`config.mk`:
```
export PLATFORM = asap7
export DESIGN_NAME = cr16_fib_sequencer_fsm
export DESIGN_NICKNAME = d
export VERILOG_FILES = /design/src/rtl/cr16_defs.sv /design/src/rtl/cr16_step_divider.sv /design/src/rtl/cr16_fib_sequencer_fsm.sv
export SDC_FILE = /design/constraint.sdc
export NUM_CORES = 1
export LEC_CHECK = 0
export BUFFER_PORTS_ARGS = -buffer_cell BUFx4_ASAP7_75t_R
export CORE_ASPECT_RATIO = 2
export CORE_MARGIN = 3
export CORE_UTILIZATION = 30
export CORNER = WC
export CTS_CLUSTER_DIAMETER = 15
export DETAILED_ROUTE_END_ITERATION = 10
export SLEW_MARGIN = 20
export SYNTH_ARGS = -nofsm -noshare
export SYNTH_HDL_FRONTEND = slang
export SYNTH_SLANG_ARGS = --single-unit
```
`constraint.sdc`:
```
# times in ps, capacitances in fF
create_clock -name I_CLK -period 380 [get_ports I_CLK]
set_input_delay 76 -clock I_CLK [delete_from_list [all_inputs] [get_ports I_CLK]]
set_output_delay 76 -clock I_CLK [all_outputs]
set_load 0.5 [all_outputs]
```
`src/rtl/cr16_defs.sv`:
```
// Shared definitions for the cr16 datapath test controller: ALU opcodes,
// sequencer state encodings and register-file size.
package cr16_defs;

  localparam int unsigned NUM_REGS = 16;

  typedef enum logic [3:0] {
    OP_PASS = 4'h0,
    OP_ADD  = 4'h1,
    OP_SUB  = 4'h2,
    OP_AND  = 4'h3,
    OP_OR   = 4'h4,
    OP_XOR  = 4'h5,
    OP_NOT  = 4'h6,
    OP_SHL  = 4'h7,
    OP_SHR  = 4'h8
  } alu_op_e;

  typedef enum logic [1:0] {
    S_IDLE    = 2'd0,
    S_PRELOAD = 2'd1,
    S_COMPUTE = 2'd2,
    S_DONE    = 2'd3
  } seq_state_e;

  function automatic logic [NUM_REGS-1:0] reg_onehot(input logic [3:0] idx);
    return NUM_REGS'(1) << idx;
  endfunction

endpackage

```
`src/rtl/cr16_step_divider.sv`:
```
// Dwell counter for the Fibonacci sequencer: counts 0..STEP_CYCLES-1 while enabled
// and flags the last cycle of each dwell with a one-cycle tick.
module cr16_step_divider #(
  parameter int unsigned STEP_CYCLES = 1
) (
  input  logic I_CLK,
  input  logic I_NRESET,
  input  logic I_ENABLE,
  output logic O_TICK
);

  localparam int unsigned CNT_W = (STEP_CYCLES > 1) ? $clog2(STEP_CYCLES) : 1;
  localparam logic [CNT_W-1:0] CNT_LAST = CNT_W'(STEP_CYCLES - 1);

  logic [CNT_W-1:0] cnt_q;

  assign O_TICK = I_ENABLE && (cnt_q == CNT_LAST);

  always_ff @(posedge I_CLK or negedge I_NRESET) begin
    if (!I_NRESET) begin
      cnt_q <= '0;
    end else if (I_ENABLE) begin
      cnt_q <= O_TICK ? '0 : cnt_q + 1'b1;
    end
  end

endmodule

```
`src/rtl/cr16_fib_sequencer_fsm.sv`:
```
// Hard-coded program sequencer: preloads two seeds into r0/r1, then fills r2..rLAST_REG
// with a Fibonacci sequence via the datapath ALU. CR16_FIB_LOOP_EN makes the program repeat.
module cr16_fib_sequencer_fsm
  import cr16_defs::*;
#(
  parameter int unsigned STEP_CYCLES = 1,
  parameter logic [15:0] SEED0       = 16'd0,
  parameter logic [15:0] SEED1       = 16'd1,
  parameter int unsigned LAST_REG    = 15
) (
  input  logic        I_CLK,
  input  logic        I_NRESET,
  input  logic        I_ENABLE,
  output logic [3:0]  O_OPCODE,
  output logic [3:0]  O_READ_PORT_A_SEL,
  output logic [3:0]  O_READ_PORT_B_SEL,
  output logic [15:0] O_REG_ENABLE,
  output logic [15:0] O_PRELOAD_IMM,
  output logic        O_IMM_SEL,
  output logic [3:0]  O_STEP,
  output logic        O_DONE
);

  localparam logic [3:0] LAST_STEP = 4'(LAST_REG);

  seq_state_e  state_q;
  logic        active;
  logic        tick;
  logic        restart;
  logic [3:0]  nxt_step;
  logic [3:0]  nxt_opcode;
  logic [3:0]  nxt_a_sel;
  logic [3:0]  nxt_b_sel;
  logic        nxt_imm_sel;
  logic [15:0] nxt_imm;

  assign active = (state_q == S_PRELOAD) || (state_q == S_COMPUTE);

  // The divider only runs while a step is actually dwelling, so pausing freezes it too.
  cr16_step_divider #(
    .STEP_CYCLES(STEP_CYCLES)
  ) u_step_divider (
    .I_CLK   (I_CLK),
    .I_NRESET(I_NRESET),
    .I_ENABLE(I_ENABLE && active),
    .O_TICK  (tick)
  );

  // tick already includes I_ENABLE, so a pause drops the write strobe immediately.
  assign O_REG_ENABLE = tick ? reg_onehot(O_STEP) : '0;

  // Control word for the step that will be entered on the next advance.
  always_comb begin
    restart     = (state_q == S_IDLE) || (state_q == S_DONE);
    nxt_step    = restart ? 4'd0 : O_STEP + 4'd1;
    nxt_imm_sel = (nxt_step < 4'd2);
    nxt_imm     = '0;
    if (nxt_step == 4'd0) begin
      nxt_imm = SEED0;
    end else if (nxt_step == 4'd1) begin
      nxt_imm = SEED1;
    end
    nxt_opcode = nxt_imm_sel ? OP_PASS : OP_ADD;
    nxt_a_sel  = nxt_imm_sel ? 4'd0 : nxt_step - 4'd1;
    nxt_b_sel  = nxt_imm_sel ? 4'd0 : nxt_step - 4'd2;
  end

  always_ff @(posedge I_CLK or negedge I_NRESET) begin
    if (!I_NRESET) begin
      state_q           <= S_IDLE;
      O_STEP            <= '0;
      O_OPCODE          <= '0;
      O_READ_PORT_A_SEL <= '0;
      O_READ_PORT_B_SEL <= '0;
      O_PRELOAD_IMM     <= '0;
      O_IMM_SEL         <= 1'b0;
      O_DONE            <= 1'b0;
    end else if (I_ENABLE) begin
      unique case (state_q)
        S_IDLE: begin
          state_q           <= S_PRELOAD;
          O_STEP            <= nxt_step;
          O_OPCODE          <= nxt_opcode;
          O_READ_PORT_A_SEL <= nxt_a_sel;
          O_READ_PORT_B_SEL <= nxt_b_sel;
          O_PRELOAD_IMM     <= nxt_imm;
          O_IMM_SEL         <= nxt_imm_sel;
        end
        S_PRELOAD, S_COMPUTE: begin
          if (tick) begin
            if (O_STEP == LAST_STEP) begin
              state_q <= S_DONE;
              O_DONE  <= 1'b1;
            end else begin
              state_q           <= nxt_imm_sel ? S_PRELOAD : S_COMPUTE;
              O_STEP            <= nxt_step;
              O_OPCODE          <= nxt_opcode;
              O_READ_PORT_A_SEL <= nxt_a_sel;
              O_READ_PORT_B_SEL <= nxt_b_sel;
              O_PRELOAD_IMM     <= nxt_imm;
              O_IMM_SEL         <= nxt_imm_sel;
            end
          end
        end
        S_DONE: begin
`ifdef CR16_FIB_LOOP_EN
          state_q           <= S_PRELOAD;
          O_DONE            <= 1'b0;
          O_STEP            <= nxt_step;
          O_OPCODE          <= nxt_opcode;
          O_READ_PORT_A_SEL <= nxt_a_sel;
          O_READ_PORT_B_SEL <= nxt_b_sel;
          O_PRELOAD_IMM     <= nxt_imm;
          O_IMM_SEL         <= nxt_imm_sel;
`else
          state_q <= S_DONE;
`endif
        end
      endcase
    end
  end

endmodule

```
* Yosys cells after proc, flatten, opt, wreduce, memory -nomap -nowiden
Cells that the tools add are included.
** Word-level totals
- Word-level logic and storage cells :: 64
- Output and inout bits :: 50
- Flip-flop bits (word level) :: 37
- Bits of input ports :: 3
** Operators by class
- Add/subtract/negate cells :: 4
- Equality and inequality tests :: 7
- Bitwise operators :: 1
- Shift operators :: 1
- Reductions and logical operators :: 11
- Order comparisons :: 1
- Mux-type cells :: 30
** Operators with widths (count)
- $mux 16 :: 3
- $mux 4 :: 11
- $pmux 16 s2 :: 1
- $pmux 4 s2 :: 4
- $shl 1x4->16 const A :: 1
- $reduce_and 4->1 :: 2
- $mux 1 :: 6
- $mux 2 :: 3
- $pmux 2 s3 :: 1
- $add 4x1->4 const B :: 1
- $eq 2x2->1 const B :: 2
- $eq 4x1->1 const B :: 1
- $eq 4x4->1 const B :: 1
- $logic_not 4->1 :: 1
- $lt 4x2->1 const B :: 1
- $ne 2x2->1 const B :: 2
- $sub 4x1->4 const B :: 1
- $sub 4x2->4 const B :: 1
- $eq 2x1->1 const B :: 1
- $logic_and 1x1->1 :: 2
- $logic_not 2->1 :: 1
- $logic_or 1x1->1 :: 2
- $pmux 1 s2 :: 1
- $reduce_and 2->1 :: 1
- 4 further kinds :: 4

* Logic depth before layout (Yosys ltp)
Gate-level depths: netlist of run 1.
- Word-level depth :: 9
- Mapped depth :: 6
- Mapped depth without buffers :: 4

* Modules after synthesis
Synthesis of run 1 repeated with hierarchy kept, for this count alone.
** Second synthesis, totals
- Cells, all modules :: 148
- Area total of the unflattened synthesis :: 19.012 µm²
** Modules (own cells, without submodules)
- cr16_fib_sequencer_fsm :: area each 18.356 µm², instances 1, cells an instance 144, sequential area each 6.823 µm²
- cr16_step_divider :: area each 0.656 µm², instances 1, cells an instance 4, sequential area each 0.379 µm²

* Worst setup path before layout of run 1
OpenSTA, ideal clock, no wires.
- Kind :: register to output
- Start :: register state_q[0]
- End :: output O_REG_ENABLE[4]
- Data required time :: 304.0 ps
- Data arrival time :: 346.9 ps
- Path slack :: -42.9 ps
- Cell stages (with the launch flop) :: 7
- Buffers on the path :: 2
- Path through :: DFFASRHQNx1 > BUFx3 > XOR2x2 > BUFx3 > AND4x1 > AND2x2 > AND3x1
** Between the ends
- Cells in the longest elaborated chain, start to end :: 5
- Elaborated cells between the ends (all ways) :: 6
- Those cells by class :: eq/ne: 2; mux: 1; reduce/logical: 3
** Ends and longest elaborated chain
- start: declaration :: RTL line cr16_fib_sequencer_fsm.sv:26 : seq_state_e state_q;
- start signal: assignment :: RTL line cr16_fib_sequencer_fsm.sv:95 : state_q <= nxt_imm_sel ? S_PRELOAD : S_COMPUTE;
- $eq 2x1->1 / $eq 2x2->1 (equally long branches) :: RTL line cr16_fib_sequencer_fsm.sv:37 : assign active = (state_q == S_PRELOAD) || (state_q == S_COMPUTE);
- $logic_or 1x1->1 (*) :: RTL line cr16_fib_sequencer_fsm.sv:37
- $logic_and 1x1->1 (*) :: RTL line cr16_fib_sequencer_fsm.sv:45 : .I_ENABLE(I_ENABLE && active),
- $logic_and 1x1->1 (*) :: RTL line cr16_step_divider.sv:17 : assign O_TICK = I_ENABLE && (cnt_q == CNT_LAST);
- $mux 16 (*) :: RTL line cr16_fib_sequencer_fsm.sv:50 : assign O_REG_ENABLE = tick ? reg_onehot(O_STEP) : '0;
- end: declaration :: RTL line cr16_fib_sequencer_fsm.sv:17 : output logic [15:0] O_REG_ENABLE,
Every way passes the cells marked *; elsewhere a longest branch is shown, timed or not.

* Final worst setup path of run 1
- Start :: register O_STEP[3]
- End :: output O_REG_ENABLE[5]
** Between the ends
- Cells in the longest elaborated chain, start to end :: 2
** Ends and longest elaborated chain
- start: declaration :: RTL line cr16_fib_sequencer_fsm.sv:20 : output logic [3:0] O_STEP,
- start signal: assignment :: RTL line cr16_fib_sequencer_fsm.sv:82 : O_STEP <= nxt_step;
- start signal: assignment :: RTL line cr16_fib_sequencer_fsm.sv:96 : O_STEP <= nxt_step;
- $shl 1x4->16 :: RTL line cr16_defs.sv:27 : return NUM_REGS'(1) << idx;
- $mux 16 :: RTL line cr16_fib_sequencer_fsm.sv:50
No other way between the ends.

==> results of run 1 <==
final timing paths:
kind	start	endpoint	slack (ps)	cells after the start
worst max register to register	O_STEP[3]$_DFFE_PN0P_	O_READ_PORT_B_SEL[3]$_DFFE_PN0P_	-39	6
min in group I_CLK	I_ENABLE	u_step_divider.cnt_q$_DFFE_PN0P_	29	2
worst max-delay path	O_STEP[3]$_DFFE_PN0P_	O_REG_ENABLE[5]	-102	5
max in group asynchronous	I_NRESET	state_q[0]$_DFFE_PN0P_	348	1
worst min register to register	O_READ_PORT_A_SEL[3]$_DFFE_PN0P_	O_READ_PORT_A_SEL[3]$_DFFE_PN0P_	85	1
worst min-delay path	I_NRESET	O_PRELOAD_IMM[0]$_DFFE_PN0P_	7	1
repair_timing:
action | 4_1_cts | 5_1_grt
gates cloned | 2 | 0
setup buffers | 18 | 4
endpoints found under the setup margin | 34 | 37
pin swaps | 21 | 12
gates resized for setup | 49 | 11
placed cells by master (no fill, tap or decap), types with 6 or more instances in the layout:
cell type,count
AND3x1,12
AO21x1,11
AOI21x1,6
BUFx2,28
BUFx3,10
BUFx4,22
BUFx4f,15
BUFx6f,9
DFFASRHQNx1,19
INVx1,14
TIEHIx1,19
TIELOx1,18
worst register-to-register path, delay by kind of cell (launching register included):
kind | cells | stage delay, ps
and+or+nand+nor | 2 | 106
adders and majority gates | 1 | 67
DFF | 1 | 121
AOI/OAI and AO/OA | 1 | 33
buffers and inverters | 2 | 89
metrics by stage:
step	utilization [%]	instance area, sq um	hold slack [ps]	instances
floorplan	-	20.2	47.8	183
global placement	42.8	25.5	85.1	293
detailed placement	42.8	25.5	84.9	293
CTS	48.2	28.7	6.74	317
global route	49.1	29.2	5.54	320
finish	49.1	29.2	7.00	320
kinds of logic (layout without fill, tap and decap cells):
group	count (synthesis)	count (layout)	synth area share, %
other cells	2	37	0.474
xor+xnor	3	3	2.61
flops	19	19	39.1
fa+ha+maj	1	1	0.711
buf+inv	47	102	16.6
compound gates	29	29	16.6
simple gates	47	49	24.0
metal layers:
layer,routed length (microns),vias to the layer above,GRT usage [%]
M4,114,23,3.61
M3,282,93,7.42
M1,-,624,-
M5,30,0,1.66
M6,0,0,0
M7,0,-,0
M2,149,832,4.94
power breakdown:
part	internal (mW)	total, mW	switching (mW)	leakage [nW]
Clock	0.0132	0.0272	0.0140	5.89
Sequential	0.0319	0.0319	0	45.8
Combinational	0.00127	0.00575	0.00405	426
cell usage after synthesis:
cell,n
XNOR2x2,1
DFFASRHQNx1,19
OAI21x1,2
OAI22x1,2
BUFx2,22
BUFx3,6
TIEHIx1,1
AO21x1,11
OA21x2,4
OA211x2,4
NOR2x1,3
OR2x2,1
AND4x1,7
NAND2x1,7
XOR2x2,2
MAJx2,1
OR4x1,1
AND5x1,4
AND2x2,9
TIELOx1,1
INVx1,18
BUFx6f,1
AOI21x1,6
NOR3x1,1
OR3x1,2
AND3x1,12
flip-flops by register name, indices dropped and copies added, names as in the netlist:
register / flops
O_OPCODE: 1
O_READ_PORT_A_SEL: 4
state_q: 2
u_step_divider.cnt_q: 1
O_IMM_SEL: 1
O_READ_PORT_B_SEL: 4
O_STEP: 4
O_PRELOAD_IMM: 1
O_DONE: 1
final cells by class:
cell class / count / share of cell area [%]
well taps: 80 / 7.99
repair buffers: 80 / 26.9
inverters: 18 / 3.10
clock buffers: 4 / 1.30
multi-input cells: 82 / 30.5
tie cells: 37 / 5.54
flip-flops and latches: 19 / 24.7
==> results.ini, run 1 <==
[status]
status = finished, violations left
violations = negative setup slack

[grt]
grt_pass1_wl_microns = 869
grt_pass1_vias = 1513
grt-ovfl-total = 0
grt_max_degree = 20
track_usage_pct = 3.57

[detailed_routing]
ant_nets = 0
routed_wl_microns = 576
via_per_inst = 4.91
avgRoutedWirePerCell_microns = 1.80
num_vias = 1572
drc_errors = 0
drt_first_pass_iters = 2
drt_iter0_drc = 7

[pwr]
power_leakage_nw = 478
cellPowerDensity_nw_per_um2 = 2220
power.total_mw = 0.0648
peakVddDrop_mv = 1.62

[floorplan]
die_w_microns = 11.5
placementRows = 40
start_util_pct = 31.0
core-area_sq_um = 59.5
die_h_microns = 17.1
die-area_sq_um = 197
ios = 53

[clock_network]
cts_made_buffers = 3
cts_hold_buffers = 0
cts_sinks = 19
clk_latency_ps = 74
cts.clk_slew.worst_paths_ps = 32
cts.path.max_buffers = 2
cts_tree = done
h-tree-depth = 1
root_buffer = BUFx4

[finish]
antennaDiodeCount = 0
nFillCells = 354
drive_gt1_share_pct = 48.8
syn_to_final_growth_pct = 58.3
multi_input_area_sq_um = 8.91
register_area_sq_um = 7.20
num-nets-final = 244

[critical_path]
path_cells = BUFx2, AND4x2, BUFx3, AND3x1, BUFx4f
cp_num_buf_inv = 3
worstSetupPathType = reg2out
cp_max_fo = 5
critical_path_required_ps = 304
path_delay_family = buffers and inverters
critical_path_arrival_ps = 406
crit_path_end_kind = primary output
slowest_delay_ps = 115
start_kind = flop
critPathSlowestCell = DFFASRHQNx1

[synth]
syn_inst = 148
yosys_warnings = 1
avgSynthCellArea_sq_um = 0.125
ys_ff_latch = 19
post-synth-top-area-cell = DFFASRHQNx1
ys_seq_area_share_pct = 39.1
ys_types = 26
syn_area_sq_um = 18.4
synth_top_area_share_pct = 39.1
synthTopCellsByArea = DFFASRHQNx1 (39%), BUFx2 (8.7%), AND3x1 (5.7%), AO21x1 (5.2%), AND2x2 (4.3%)

[sta]
relSlewSlack_pct = 69.4
grt_setup_unrepaired = true
hold_violations = 0
finClkSkew_ps = 3.49
maxSlewViolCount = 0
finalSetupViolCount = 33
period_share_pct = 127
setup_ws_ps = -102
post-route-min-period_ps = 482
fmax_ghz = 2.08
tns_ps = -1856
worst_pin_slew_ps = 97.8

[place]
hpwlAfterDp_microns = 453
place_ws_ps = -21.0
place_congestion = 0.529
io_buffers = 34

[min_path]
hold_path.class = in2async

[run]
maxCapViolations = 0

No activity file was read; power rests on OpenSTA's default activity.
==> run 2, diff against run 1 <==
- BUFFER_PORTS_ARGS: -buffer_cell BUFx4_ASAP7_75t_R -> default
- DONT_BUFFER_PORTS: default -> 1
==> run 2 against run 1 <==
The run still ends with negative setup slack unresolved. Via count decreased by 11%. Die area unchanged. Maximum frequency rose by 5.4%. Count of clock-buffer cells in the layout is the same. Final cell count shrank 14%. Hold slack improved by 4.0 ps. Final area fell by 16%. Largest cell class unchanged.
==> results.ini, run 2 (synthesized netlist as in run 1, its figures left out) <==
[pwr]
p_comb_share_pct = 8.3
sequentialPowerShare_pct = 49.3
p_clk_share_pct = 42.4
power_leakage_nw = 302
power.switching_mw = 0.0182
cellPowerDensity_nw_per_um2 = 2640
p_int_mw = 0.0462
switching_share_pct = 28.2
power.total_mw = 0.0647
peakVddDrop_mv = 1.52

[sta]
finClkSkew_ps = 4.08
hold_violations = 0
worst_pin_slew_ps = 126
period_share_pct = 120
maxSlewViolCount = 0
finalSetupViolCount = 31
setup_ws_ps = -76.9
grt_setup_unrepaired = true
post-route-min-period_ps = 457
relSlewSlack_pct = 60.5
fmax_ghz = 2.19
tns_ps = -1395

[grt]
grt_pass1_wl_microns = 756
track_usage_pct = 3.09
grt_pass1_vias = 1277
grt_max_degree = 20
grt-ovfl-total = 0

[finish]
num-nets-final = 199
drive_gt1_share_pct = 36.4
postLayoutCellArea_sq_um = 24.5
final_cell_mix = DFFASRHQNx1 (19), TIEHIx1 (19), BUFx2 (19), TIELOx1 (18), INVx1 (17)
syn_to_final_growth_pct = 32.8
reg_top3 = O_READ_PORT_A_SEL (4), O_READ_PORT_B_SEL (4), O_STEP (4)
antennaDiodeCount = 0

[critical_path]
reg2reg_slack_ps = -28
cp_max_fo = 9
critical_path_required_ps = 304
worstSetupPathType = reg2out
start_kind = flop
crit_path_end_kind = primary output
reg2regPathDepth = 5
reg2reg_from = O_STEP[0]$_DFFE_PN0P_
critical_path_arrival_ps = 381
r2r_end = O_STEP[2]$_DFFE_PN0P_

[clock_network]
cts_made_buffers = 3
cts.clk_slew.worst_paths_ps = 32
h-tree-depth = 1
cts_sinks = 19
clk_latency_ps = 74
root_buffer = BUFx4
cts_tree = done
cts.path.max_buffers = 2

[place]
place_congestion = 0.531
place_ws_ps = -18.2
hpwlAfterDp_microns = 428
io_buffers = 0
place_area_sq_um = 21.3

[min_path]
min_delay_path_depth = 2
hold_path.class = in2reg
hold_start = I_ENABLE
whs_endpoint = u_step_divider.cnt_q$_DFFE_PN0P_

[detailed_routing]
wl_m3_microns = 260
routed.top_layer = M5
m4WireLength_microns = 107
m2_length_microns = 143
num_vias = 1402
drt_iter0_drc = 29
routed_wl_microns = 536
avgRoutedWirePerCell_microns = 1.95
ant_nets = 0
drt_first_pass_iters = 2
via_per_inst = 5.10
drc_errors = 0

[floorplan]
die-area_sq_um = 197
placementRows = 40
core-area_sq_um = 59.5
die_w_microns = 11.5
die_h_microns = 17.1
start_util_pct = 31.0
ios = 53

[status]
status = finished, violations left
violations = negative setup slack

[run]
maxCapViolations = 0

==> run 2: cell count changes in the layout (fill, tap and decap cells not counted), moves of 2 or more <==
cell,delta
AND2x2,+2
AND2x4,-2
BUFx2,-9
BUFx3,+3
BUFx4,-19
BUFx4f,-15
BUFx6f,-4
INVx1,+3
==> run 2: final cells by class <==
class | count | area (sq um)
clock buffers | 4 | 0.379
repair buffers | 36 | 3.18
tie cells | 37 | 1.62
inverters | 18 | 0.802
multi-input cells | 81 | 8.98
fillers | 332 | 35.0
well taps | 80 | 2.33
flip-flops and latches | 19 | 7.20
==> run 2: worst max path at each step <==
stage               depth (start not counted)  slack, ps               end                   start
detailed placement                          3        -18   O_REG_ENABLE[8]  state_q[1]$_DFFE_PN0P_
floorplan                                   5        -30   O_REG_ENABLE[4]  state_q[1]$_DFFE_PN0P_
finish                                      3        -77  O_REG_ENABLE[12]  state_q[0]$_DFFE_PN0P_
global route                                3        -87  O_REG_ENABLE[12]  state_q[0]$_DFFE_PN0P_
CTS                                         4        -85   O_REG_ENABLE[4]  state_q[0]$_DFFE_PN0P_
global placement                            4        -17   O_REG_ENABLE[5]  state_q[1]$_DFFE_PN0P_
==> run 2: power by group through the flow <==
stage | clock network, mW | logic, mW | registers (mW)
after floorplan | 0 | 0.00496 | 0.0328
after CTS | 0.0278 | 0.00420 | 0.0319
after global routing | 0.0292 | 0.00609 | 0.0318
after global placement | 0 | 0.00273 | 0.0328
after detailed placement | 0 | 0.00274 | 0.0328
final | 0.0275 | 0.00538 | 0.0319
==> run 2: per-layer routing <==
metal,GRT usage (%),up-vias
M7,0,-
M4,3.29,19
M6,0,0
M2,4.49,769
M3,6.27,84
M5,1.17,0
M1,-,530
==> run 2: repair_timing <==
action / CTS / global route
setup buffers: 11 / 7
endpoints found under the hold margin: 20 / 0
hold buffers: 2 / 0
pin swaps: 10 / 11
cloned: 1 / 0
setup endpoints to repair: 19 / 33
gates resized for setup: 9 / 14
==> run 2: per-stage QoR <==
stage,hold slack [ps],utilization (%),std cells
final,11.0,41.2,275
after global routing,9.89,41.2,275
after CTS,10.4,38.7,268
after detailed placement,48.8,35.9,250
after global placement,48.9,35.9,250
after floorplan,47.8,-,183
==> run 2: worst max-delay path: stages (launching register included) <==
cell and delay (ps):
DFFASRHQNx1 107, XOR2x2 69, AND4x2 76, AND4x1 55
